$ cat config.mk
export PLATFORM = asap7
export DESIGN_NAME = spi_reg_slave_flat
export DESIGN_NICKNAME = d
export VERILOG_FILES = /design/src/rtl/spi_reg_pkg.sv /design/src/rtl/spi_reg_slave_if.sv /design/src/rtl/spi_sync_edge.sv /design/src/rtl/spi_reg_slave.sv /design/src/flat_wrapper.sv
export SDC_FILE = /design/constraint.sdc
export NUM_CORES = 1
export LEC_CHECK = 0
export BUFFER_PORTS_ARGS = -buffer_cell BUFx2_ASAP7_75t_R
export CORE_AREA = 0.8 0.8 15.1 15.3
export CORNER = WC
export DETAILED_ROUTE_END_ITERATION = 7
export DIE_AREA = 0 0 15.9 16.1
export GPL_TIMING_DRIVEN = 0
export HOLD_SLACK_MARGIN = 2.0
export PLACE_DENSITY = 0.79
export SYNTH_ARGS = -nofsm -noshare
export SYNTH_HDL_FRONTEND = slang
export SYNTH_SLANG_ARGS = --single-unit
$ cat constraint.sdc
# times in ps, capacitances in fF
create_clock -name clk -period 1500 [get_ports clk]
set_clock_uncertainty 5 [all_clocks]
set_input_delay 300 -clock clk [delete_from_list [all_inputs] [get_ports clk]]
set_output_delay 300 -clock clk [all_outputs]
set_load 10 [all_outputs]
$ cat src/rtl/spi_reg_pkg.sv
// rtl/spi_reg_pkg.sv - shared constants, state encoding and address helpers for spi_reg_slave
package spi_reg_pkg;

  localparam int CMD_BITS  = 8;
  localparam int DATA_BITS = 24;
  localparam int ADDR_W    = 7;

  localparam logic [ADDR_W-1:0] ADDR_LED     = 7'h00;
  localparam logic [ADDR_W-1:0] ADDR_PIN_OUT = 7'h01;
  localparam logic [ADDR_W-1:0] ADDR_PIN_OE  = 7'h02;
  localparam logic [ADDR_W-1:0] ADDR_PIN_IN  = 7'h03;
  localparam logic [ADDR_W-1:0] ADDR_ID      = 7'h04;

  typedef enum logic [1:0] {
    IDLE = 2'd0,
    CMD  = 2'd1,
    DATA = 2'd2,
    DONE = 2'd3
  } state_t;

  // Only the three storage registers accept writes; everything else is dropped.
  function automatic logic is_writable(input logic [ADDR_W-1:0] addr);
    return (addr == ADDR_LED) || (addr == ADDR_PIN_OUT) || (addr == ADDR_PIN_OE);
  endfunction

endpackage

$ cat src/rtl/spi_reg_slave_if.sv
// rtl/spi_reg_slave_if.sv - SPI configuration bus between the samd51 master and the register slave
interface spi_reg_slave_if;

  logic cfg_sck;
  logic cfg_si;
  logic cfg_cs;
  logic cfg_so;

  modport master (output cfg_sck, output cfg_si, output cfg_cs, input cfg_so);
  modport slave  (input cfg_sck, input cfg_si, input cfg_cs, output cfg_so);

endinterface

$ cat src/rtl/spi_sync_edge.sv
// rtl/spi_sync_edge.sv - two-flop synchroniser with single-clk rise/fall pulses
module spi_sync_edge #(
  parameter logic RESET_VAL = 1'b0
) (
  input  logic clk,
  input  logic rst,
  input  logic din,
  output logic level,
  output logic rise,
  output logic fall
);

  logic meta_q;
  logic sync_q;
  logic prev_q;

  // Two synchroniser stages followed by the history register used for edge detection.
  // The reset value matches the idle level of the line so no false edge follows reset.
  always_ff @(posedge clk or posedge rst) begin
    if (rst) begin
      meta_q <= RESET_VAL;
      sync_q <= RESET_VAL;
      prev_q <= RESET_VAL;
    end else begin
      meta_q <= din;
      sync_q <= meta_q;
      prev_q <= sync_q;
    end
  end

  assign level = sync_q;
  assign rise  = sync_q & ~prev_q;
  assign fall  = ~sync_q & prev_q;

endmodule

$ cat src/rtl/spi_reg_slave.sv
// rtl/spi_reg_slave.sv - oversampled SPI slave register file driving LED and user-pin vectors
module spi_reg_slave
  import spi_reg_pkg::*;
#(
  parameter int          PIN_W    = 24,
  parameter int          LED_W    = 16,
  parameter logic [23:0] ID_VALUE = 24'h0053F0
) (
  input  logic              clk,
  input  logic              rst,
  spi_reg_slave_if.slave    cfg,
  input  logic [PIN_W-1:0]  pin_in,
  output logic [LED_W-1:0]  led_bits,
  output logic [PIN_W-1:0]  pin_out,
  output logic [PIN_W-1:0]  pin_oe,
  output logic              wr_strobe
);

  logic sck_level, sck_rise, sck_fall;
  logic si_level, si_rise, si_fall;
  logic cs_level, cs_rise, cs_fall;

  spi_sync_edge #(.RESET_VAL(1'b0)) u_sck (
    .clk(clk), .rst(rst), .din(cfg.cfg_sck),
    .level(sck_level), .rise(sck_rise), .fall(sck_fall)
  );

  spi_sync_edge #(.RESET_VAL(1'b0)) u_si (
    .clk(clk), .rst(rst), .din(cfg.cfg_si),
    .level(si_level), .rise(si_rise), .fall(si_fall)
  );

  // Chip select idles high, so its synchroniser resets high.
  spi_sync_edge #(.RESET_VAL(1'b1)) u_cs (
    .clk(clk), .rst(rst), .din(cfg.cfg_cs),
    .level(cs_level), .rise(cs_rise), .fall(cs_fall)
  );

  logic unused_sync;
  assign unused_sync = &{1'b0, sck_level, si_rise, si_fall, cs_level};

  state_t             state_q, state_d;
  logic [4:0]         bit_cnt_q;
  logic [22:0]        rx_sr_q;
  logic               rnw_q;
  logic [ADDR_W-1:0]  addr_q;
  logic [23:0]        miso_sr_q;
  logic               so_q;
  logic               commit_q;
  logic [23:0]        wdata_q;
  logic [LED_W-1:0]   led_q;
  logic [PIN_W-1:0]   pin_out_q;
  logic [PIN_W-1:0]   pin_oe_q;
  logic               strobe_q;

  logic               frame_start;
  logic               shift_rx;
  logic               cmd_last;
  logic               data_last;
  logic               miso_shift;
  logic [ADDR_W-1:0]  addr_next;
  logic               rnw_next;
  logic [23:0]        wdata_next;
  logic [23:0]        rdata;

  // The bit arriving on this rise completes the command byte or the data word.
  assign addr_next  = {rx_sr_q[5:0], si_level};
  assign rnw_next   = rx_sr_q[6];
  assign wdata_next = {rx_sr_q, si_level};

  // Register readback, narrower registers zero-extended to the 24-bit data field.
  always_comb begin
    rdata = '0;
    case (addr_next)
      ADDR_LED:     rdata[LED_W-1:0] = led_q;
      ADDR_PIN_OUT: rdata[PIN_W-1:0] = pin_out_q;
      ADDR_PIN_OE:  rdata[PIN_W-1:0] = pin_oe_q;
      ADDR_PIN_IN:  rdata[PIN_W-1:0] = pin_in;
      ADDR_ID:      rdata            = ID_VALUE;
      default:      rdata            = '0;
    endcase
  end

  // Frame state register.
  always_ff @(posedge clk or posedge rst) begin
    if (rst) begin
      state_q <= IDLE;
    end else begin
      state_q <= state_d;
    end
  end

  // Next-state and per-clk control pulses; CS rise outranks every SCK event.
  always_comb begin
    state_d     = state_q;
    frame_start = 1'b0;
    shift_rx    = 1'b0;
    cmd_last    = 1'b0;
    data_last   = 1'b0;
    miso_shift  = 1'b0;
    if (cs_rise) begin
      state_d = IDLE;
    end else if (cs_fall) begin
      state_d     = CMD;
      frame_start = 1'b1;
    end else begin
      case (state_q)
        CMD: begin
          if (sck_rise) begin
            shift_rx = 1'b1;
            if (bit_cnt_q == 5'(CMD_BITS - 1)) begin
              cmd_last = 1'b1;
              state_d  = DATA;
            end
          end
        end
        DATA: begin
          if (sck_rise) begin
            shift_rx = 1'b1;
            if (bit_cnt_q == 5'(DATA_BITS - 1)) begin
              data_last = 1'b1;
              state_d   = DONE;
            end
          end else if (sck_fall) begin
            miso_shift = 1'b1;
          end
        end
        default: state_d = state_q;
      endcase
    end
  end

  // Shift datapath: MOSI capture, command latch, MISO shifter and write commit request.
  always_ff @(posedge clk or posedge rst) begin
    if (rst) begin
      bit_cnt_q <= '0;
      rx_sr_q   <= '0;
      rnw_q     <= 1'b0;
      addr_q    <= '0;
      miso_sr_q <= '0;
      so_q      <= 1'b0;
      commit_q  <= 1'b0;
      wdata_q   <= '0;
    end else begin
      commit_q <= 1'b0;
      if (frame_start) begin
        bit_cnt_q <= '0;
        rx_sr_q   <= '0;
        miso_sr_q <= '0;
        so_q      <= 1'b0;
      end else if (cs_rise) begin
        so_q <= 1'b0;
      end else begin
        if (shift_rx) begin
          rx_sr_q   <= {rx_sr_q[21:0], si_level};
          bit_cnt_q <= cmd_last ? 5'd0 : bit_cnt_q + 5'd1;
        end
        if (cmd_last) begin
          rnw_q     <= rnw_next;
          addr_q    <= addr_next;
          miso_sr_q <= rnw_next ? rdata : 24'h0;
        end
        if (data_last) begin
          commit_q <= ~rnw_q & is_writable(addr_q);
          wdata_q  <= wdata_next;
        end
        if (sck_fall) begin
          so_q <= (state_q == DATA) ? miso_sr_q[23] : 1'b0;
          if (miso_shift) begin
            miso_sr_q <= {miso_sr_q[22:0], 1'b0};
          end
        end
      end
    end
  end

  // Storage registers update one clk after the commit request, with a matching strobe.
  always_ff @(posedge clk or posedge rst) begin
    if (rst) begin
      led_q     <= '0;
      pin_out_q <= '0;
      pin_oe_q  <= '0;
      strobe_q  <= 1'b0;
    end else begin
      strobe_q <= commit_q;
      if (commit_q) begin
        case (addr_q)
          ADDR_LED:     led_q     <= wdata_q[LED_W-1:0];
          ADDR_PIN_OUT: pin_out_q <= wdata_q[PIN_W-1:0];
          ADDR_PIN_OE:  pin_oe_q  <= wdata_q[PIN_W-1:0];
          default:      led_q     <= led_q;
        endcase
      end
    end
  end

  assign cfg.cfg_so = so_q;
  assign led_bits   = led_q;
  assign pin_out    = pin_out_q;
  assign pin_oe     = pin_oe_q;
  assign wr_strobe  = strobe_q;

endmodule
$ cat src/flat_wrapper.sv
// flat-port wrapper written by rule: the top's interface ports become plain ports
module spi_reg_slave_flat import spi_reg_pkg::*;
#(
  parameter int          PIN_W    = 24,
  parameter int          LED_W    = 16,
  parameter logic [23:0] ID_VALUE = 24'h0053F0
)
  (clk, rst, pin_in, led_bits, pin_out, pin_oe, wr_strobe, cfg_cfg_sck, cfg_cfg_si, cfg_cfg_cs, cfg_cfg_so);
  spi_reg_slave_if cfg_i ();
  input  logic clk;
  input  logic rst;
  input  logic [PIN_W-1:0] pin_in;
  output logic [LED_W-1:0] led_bits;
  output logic [PIN_W-1:0] pin_out;
  output logic [PIN_W-1:0] pin_oe;
  output logic wr_strobe;
  input wire logic [$bits(cfg_i.cfg_sck)-1:0] cfg_cfg_sck;
  input wire logic [$bits(cfg_i.cfg_si)-1:0] cfg_cfg_si;
  input wire logic [$bits(cfg_i.cfg_cs)-1:0] cfg_cfg_cs;
  output wire logic [$bits(cfg_i.cfg_so)-1:0] cfg_cfg_so;
  assign cfg_i.cfg_sck = cfg_cfg_sck;
  assign cfg_i.cfg_si = cfg_cfg_si;
  assign cfg_i.cfg_cs = cfg_cfg_cs;
  assign cfg_cfg_so = cfg_i.cfg_so;
  spi_reg_slave #(.PIN_W(PIN_W), .LED_W(LED_W), .ID_VALUE(ID_VALUE)) u_core (.clk(clk), .rst(rst), .cfg(cfg_i), .pin_in(pin_in), .led_bits(led_bits), .pin_out(pin_out), .pin_oe(pin_oe), .wr_strobe(wr_strobe));
endmodule
# --- Word level (Yosys, flattened, before mapping) ---
# Index checks and enable logic that the tools add are counted.
totals:
  reg_bits: 161
  in_bits: 29
  output_inout_bits: 66
  word_cells: 114
op_classes:
  addsub: 1
  n_eq_ne: 15
  muxes: 50
  bitwise: 12
  reduce_logical: 15
op_table:
  columns: ["op", "count"]
  rows:
  - ["$mux W24", 6]
  - ["$pmux W16 S5", 1]
  - ["$mux W23", 3]
  - ["$mux W1", 28]
  - ["$pmux W8 S3", 1]
  - ["$eq A7 B2 Y1 const B", 3]
  - ["$mux W5", 4]
  - ["$ne A4 B1 Y1 const B", 4]
  - ["$eq A7 B1 Y1 const B", 2]
  - ["$logic_not A7 Y1", 2]
  - ["$mux W2", 6]
  - ["$reduce_and A2 Y1", 4]
  - ["$eq A7 B3 Y1 const B", 1]
  - ["$not A1 Y1", 7]
  - ["$reduce_and A3 Y1", 2]
  - ["$add A5 B1 Y5 const B", 1]
  - ["$and A1 B1 Y1", 5]
  - ["$eq A5 B3 Y1 const B", 1]
  - ["$eq A5 B5 Y1 const B", 1]
  - ["$reduce_and A5 Y1", 1]
  - ["$pmux W2 S2", 1]
  - ["$reduce_bool A4 Y1", 1]
  - ["$reduce_bool A3 Y1", 1]
  - ["$eq A2 B1 Y1 const B", 1]
  - ["5 further kinds", 6]

# --- Depth between registers and ports, before layout ---
depth:
  ltp_word: 11
  depth_mapped: 8
  mapped_depth_nobuf: 6

# --- Cells and area by module ---
# A second synthesis with hierarchy kept.
unflattened:
  hier_cells: 835
  area_unflattened_um2: 122.268
by_module_without_submodules:
  columns: ["module", "n_inst", "cells_each", "area_each_um2", "seq_area_each_um2"]
  rows:
  - ["spi_reg_slave", 1, 808, 117.325, 57.999]
  - ["spi_sync_edge", 3, 9, 1.648, 1.137]

# --- Worst setup path before layout ---
# OpenSTA, ideal clock, no wires.
synth_path:
  path_kind: "input -> register"
  startpoint: "input port pin_in[12]"
  endpoint: "register u_core.miso_sr_q[12]"
  setup_ps: 41.0
  t_arrival_ps: 453.0
  t_required_ps: 1454.0
  slack_ps: 1001.0
  stages: 5
  n_path_buf: 0
  cell_sequence: "AND3x1 > AO32x1 > NAND2x1 > OA211x2 > OAI22x1"
synth_between:
  elab_chain_len: 7
synth_rtl:
  columns: ["item", "line_no", "rtl"]
  rows:
  - ["from (decl)", "flat_wrapper.sv:12", "input logic [PIN_W-1:0] pin_in;"]
  - ["$pmux W16 S5 *", "spi_reg_slave.sv:74", "case (addr_next)"]
  - ["$mux W24 *", "spi_reg_slave.sv:161", "miso_sr_q <= rnw_next ? rdata : 24'h0;"]
  - ["$mux W24 *", "spi_reg_slave.sv:158", "if (cmd_last) begin"]
  - ["$mux W24", "spi_reg_slave.sv:169", "if (miso_shift) begin"]
  - ["$mux W24 *", "spi_reg_slave.sv:167", "if (sck_fall) begin"]
  - ["$mux W24 *", "spi_reg_slave.sv:151", "end else if (cs_rise) begin"]
  - ["$mux W24 *", "spi_reg_slave.sv:146", "if (frame_start) begin"]
  - ["to (signal assigned)", "spi_reg_slave.sv:161", null]
  - ["to (signal assigned)", "spi_reg_slave.sv:170", "miso_sr_q <= {miso_sr_q[22:0], 1'b0};"]
  - ["to (decl)", "spi_reg_slave.sv:47", "logic [23:0] miso_sr_q;"]
# Every way passes the cells marked *; elsewhere a longest branch is shown, timed or not. The select of a mux whose other input is x is not followed.
# A chain may end at the register's enable or synchronous reset.

# --- Worst setup path after layout ---
layout_path:
  startpoint: "register u_core.pin_oe_q[21], in the netlist u_core.pin_oe[21]"
  endpoint: "output port pin_oe[21]"
layout_rtl:
  columns: ["item", "line_no", "rtl"]
  rows:
  - ["from (decl)", "spi_reg_slave.sv:53", "logic [PIN_W-1:0] pin_oe_q;"]
  - ["from (signal assigned)", "spi_reg_slave.sv:190", "ADDR_PIN_OE: pin_oe_q <= wdata_q[PIN_W-1:0];"]
  - ["to (decl)", "flat_wrapper.sv:15", "output logic [PIN_W-1:0] pin_oe;"]
# No word-level cell between the ends.

==> impl_metrics.yaml <==
global_routing:
  grt_max_degree: 41
  grt_pass1_vias: 7857
  grt_pass1_wl_um: 4294
  track_usage_pct: 13.61
  grt.overflow.total: 0
clock_tree:
  cts_max_path_buffers: 2
  holdBufCountCts: 0
  htree_levels: 4
  insertion_delay_ps: 126
  path_clk_slew_ps: 25
  cts_resized: 0
  cts_setup_buffers: 0
  cts_made_buffers: 17
  cts_tree: "done"
  cts.sinks: 161
  cts-root-buf: "BUFx4"
worst_hold_path:
  hold_class: "reg -> reg"
  hold_start: "u_core.u_cs.meta_q"
  min_path_cells: 1
routing:
  drt-pass1-iter-count: 4
  finalWirelength_um: 2801
  viasPerCell: 7.245
  wl_per_cell_um: 2.274
  ant_nets: 0
  detailroute.via_count: 8926
  first_iter_violations: 212
  drc: 0
cells_and_area:
  drive_above_1_share_pct: 35.44
  antenna-diode-count: 0
  final_cells: 1232
  final_cell_mix: "DFFASRHQNx1 (161), TIEHIx1 (161), BUFx2 (157)"
  nets: 1142
  final_util_pct: 70.58
  area_growth_pct: 19.35
  fin_area_um2: 144.0
die:
  die_y_um: 16.10
  core_um2: 204.0
  rows: 53
  start_util_pct: 59.14
  fp.dieW_um: 15.90
  ioPinCount: 95
  dieArea_um2: 256.0
critical_path:
  end_kind: "primary output"
  required_ps: 1195
  setup.worst_path.start: "u_core.pin_oe[21]"
  crit_arrival_ps: 328
  reg2reg_from: "u_core.u_si.level"
  critPathLaunchType: "flop"
  crit_type: "reg -> out"
  worstPathMaxFanout: 3
  r2r_cells: 8
sta:
  tightestPinTransition_ps: 180.8
  whs_ps: 56.05
  setup_viol_count_final: 0
  finalCriticalPeriod_ps: 633.0
  setup_tns_ps: 0
  slew_headroom_pct: 43.50
  worst_slack_ps: 867.0
  hold_viol: 0
  slew_viol_final: 0
  fmax_mhz: 1580
  rsz0062_at_grt: "no"
  period_share_pct: 42.20
placement:
  port_buffers: 94
  dpl.cell_count: 1200
  hpwl_um: 2119
  place_area_um2: 138.9
  finalWeightedCongestion: 0.5914
  place_ws_ps: 966.2
synthesis:
  syn_inst: 836
  ys_warn_count: 1
  yosysSeqAreaShare_pct: 50.59
  netlist_top_cells_area: "DFFASRHQNx1 (51%), OA21x2 (11%), NAND2x1 (9.9%), INVx1 (4.3%), AO21x1 (4.1%)"
  synth-seq-cells: 161
  yosys.area.top_type_share_pct: 50.59
  syn-cell-area_um2: 120.7
  synth.distinct_cells: 36
  synth_top_area_cell: "DFFASRHQNx1"
  synth_area_per_cell_um2: 0.1443
run:
  drv_cap: 0
power:
  powerDensity_nw_per_um2: 1222
  ir_worst_vdd_uv: 724.3
  p_total_mw: 0.1760
  p_leak_nw: 1615
status:
  status: "completed"
-- worst max-delay path, cell delays in order, from the launching register on --
cell and delay [ps]:
DFFASRHQNx1 87, INVx1 42, BUFx2 72
-- synth_stat cells (all sizes together) --
cell type  count
DFFASRHQN    161
OA211         31
INV          119
NOR3           1
OR3            4
OA22          11
AO32          13
OAI22         14
OR4            1
OR5            3
AO22          10
AND5           2
XNOR2          1
AO221          4
AO222          2
OA222          1
OR2            1
BUF           72
AO21          57
OA21         125
OAI21          8
AOI22          1
AND3          26
NOR2           2
NAND2        137
AND2          17
TIEHI          1
XOR2           2
AND4           5
AOI21          4
-- path summary, 6_finish.rpt --
kind | end | slack (ps)
min reg2reg | u_core.u_cs.level | 56
max | pin_oe[21] | 867
max in group asynchronous | u_core.u_cs.prev_q | 1154
max reg2reg | u_core.miso_sr_q[14] | 976
min in group asynchronous | u_core.rx_sr_q[15] | 189
min | u_core.u_cs.level | 56
-- power by group --
group	leakage [nW]	total [mW]	switching, mW	internal [mW]
clock	94.7	0.0832	0.0404	0.0427
combinational	1220	0.0299	0.0171	0.0116
sequential	301	0.0629	0.00187	0.0607
-- registers in the layout, indices dropped and copies added, names as in the netlist, 5 cells and up --
register	cells
u_core.miso_sr_q	24
u_core.pin_oe	24
u_core.pin_out	24
u_core.wdata_q	24
u_core.rx_sr_q	23
u_core.led_bits	16
u_core.addr_q	7
u_core.bit_cnt_q	5
-- layer usage --
layer,wire (um),global-route usage (%),vias to the layer above
M1,-,-,3168
M2,926,33.30,4916
M3,1420,28.13,762
M7,0,0,-
M4,397,2.828,80
M5,57,2.585,0
M6,0,0,0
-- cell type report --
cell class                      count  area (um^2)
Tap cell                          106        3.091
Clock inverter                     14        1.531
Multi-Input combinational cell    483        48.96
Tie cell                          161        7.042
Inverter                          119        5.278
Sequential cell                   161        61.03
Clock buffer                       18        3.543
Timing Repair Buffer               98        8.136
Fill cell                        1132        60.01
Buffer                             72        5.380
-- cells by family (layout without fill, tap and decap cells) --
kind of cell	count (synthesis)	count (layout)	synth area share, %
compound gates	281	281	25.28
xor+xnor	3	3	0.3988
buf+inv	191	321	8.798
flops	161	161	50.59
other cells	1	161	0.03625
simple gates	199	199	14.90
Note: power is estimated with default switching activity, not from simulation.
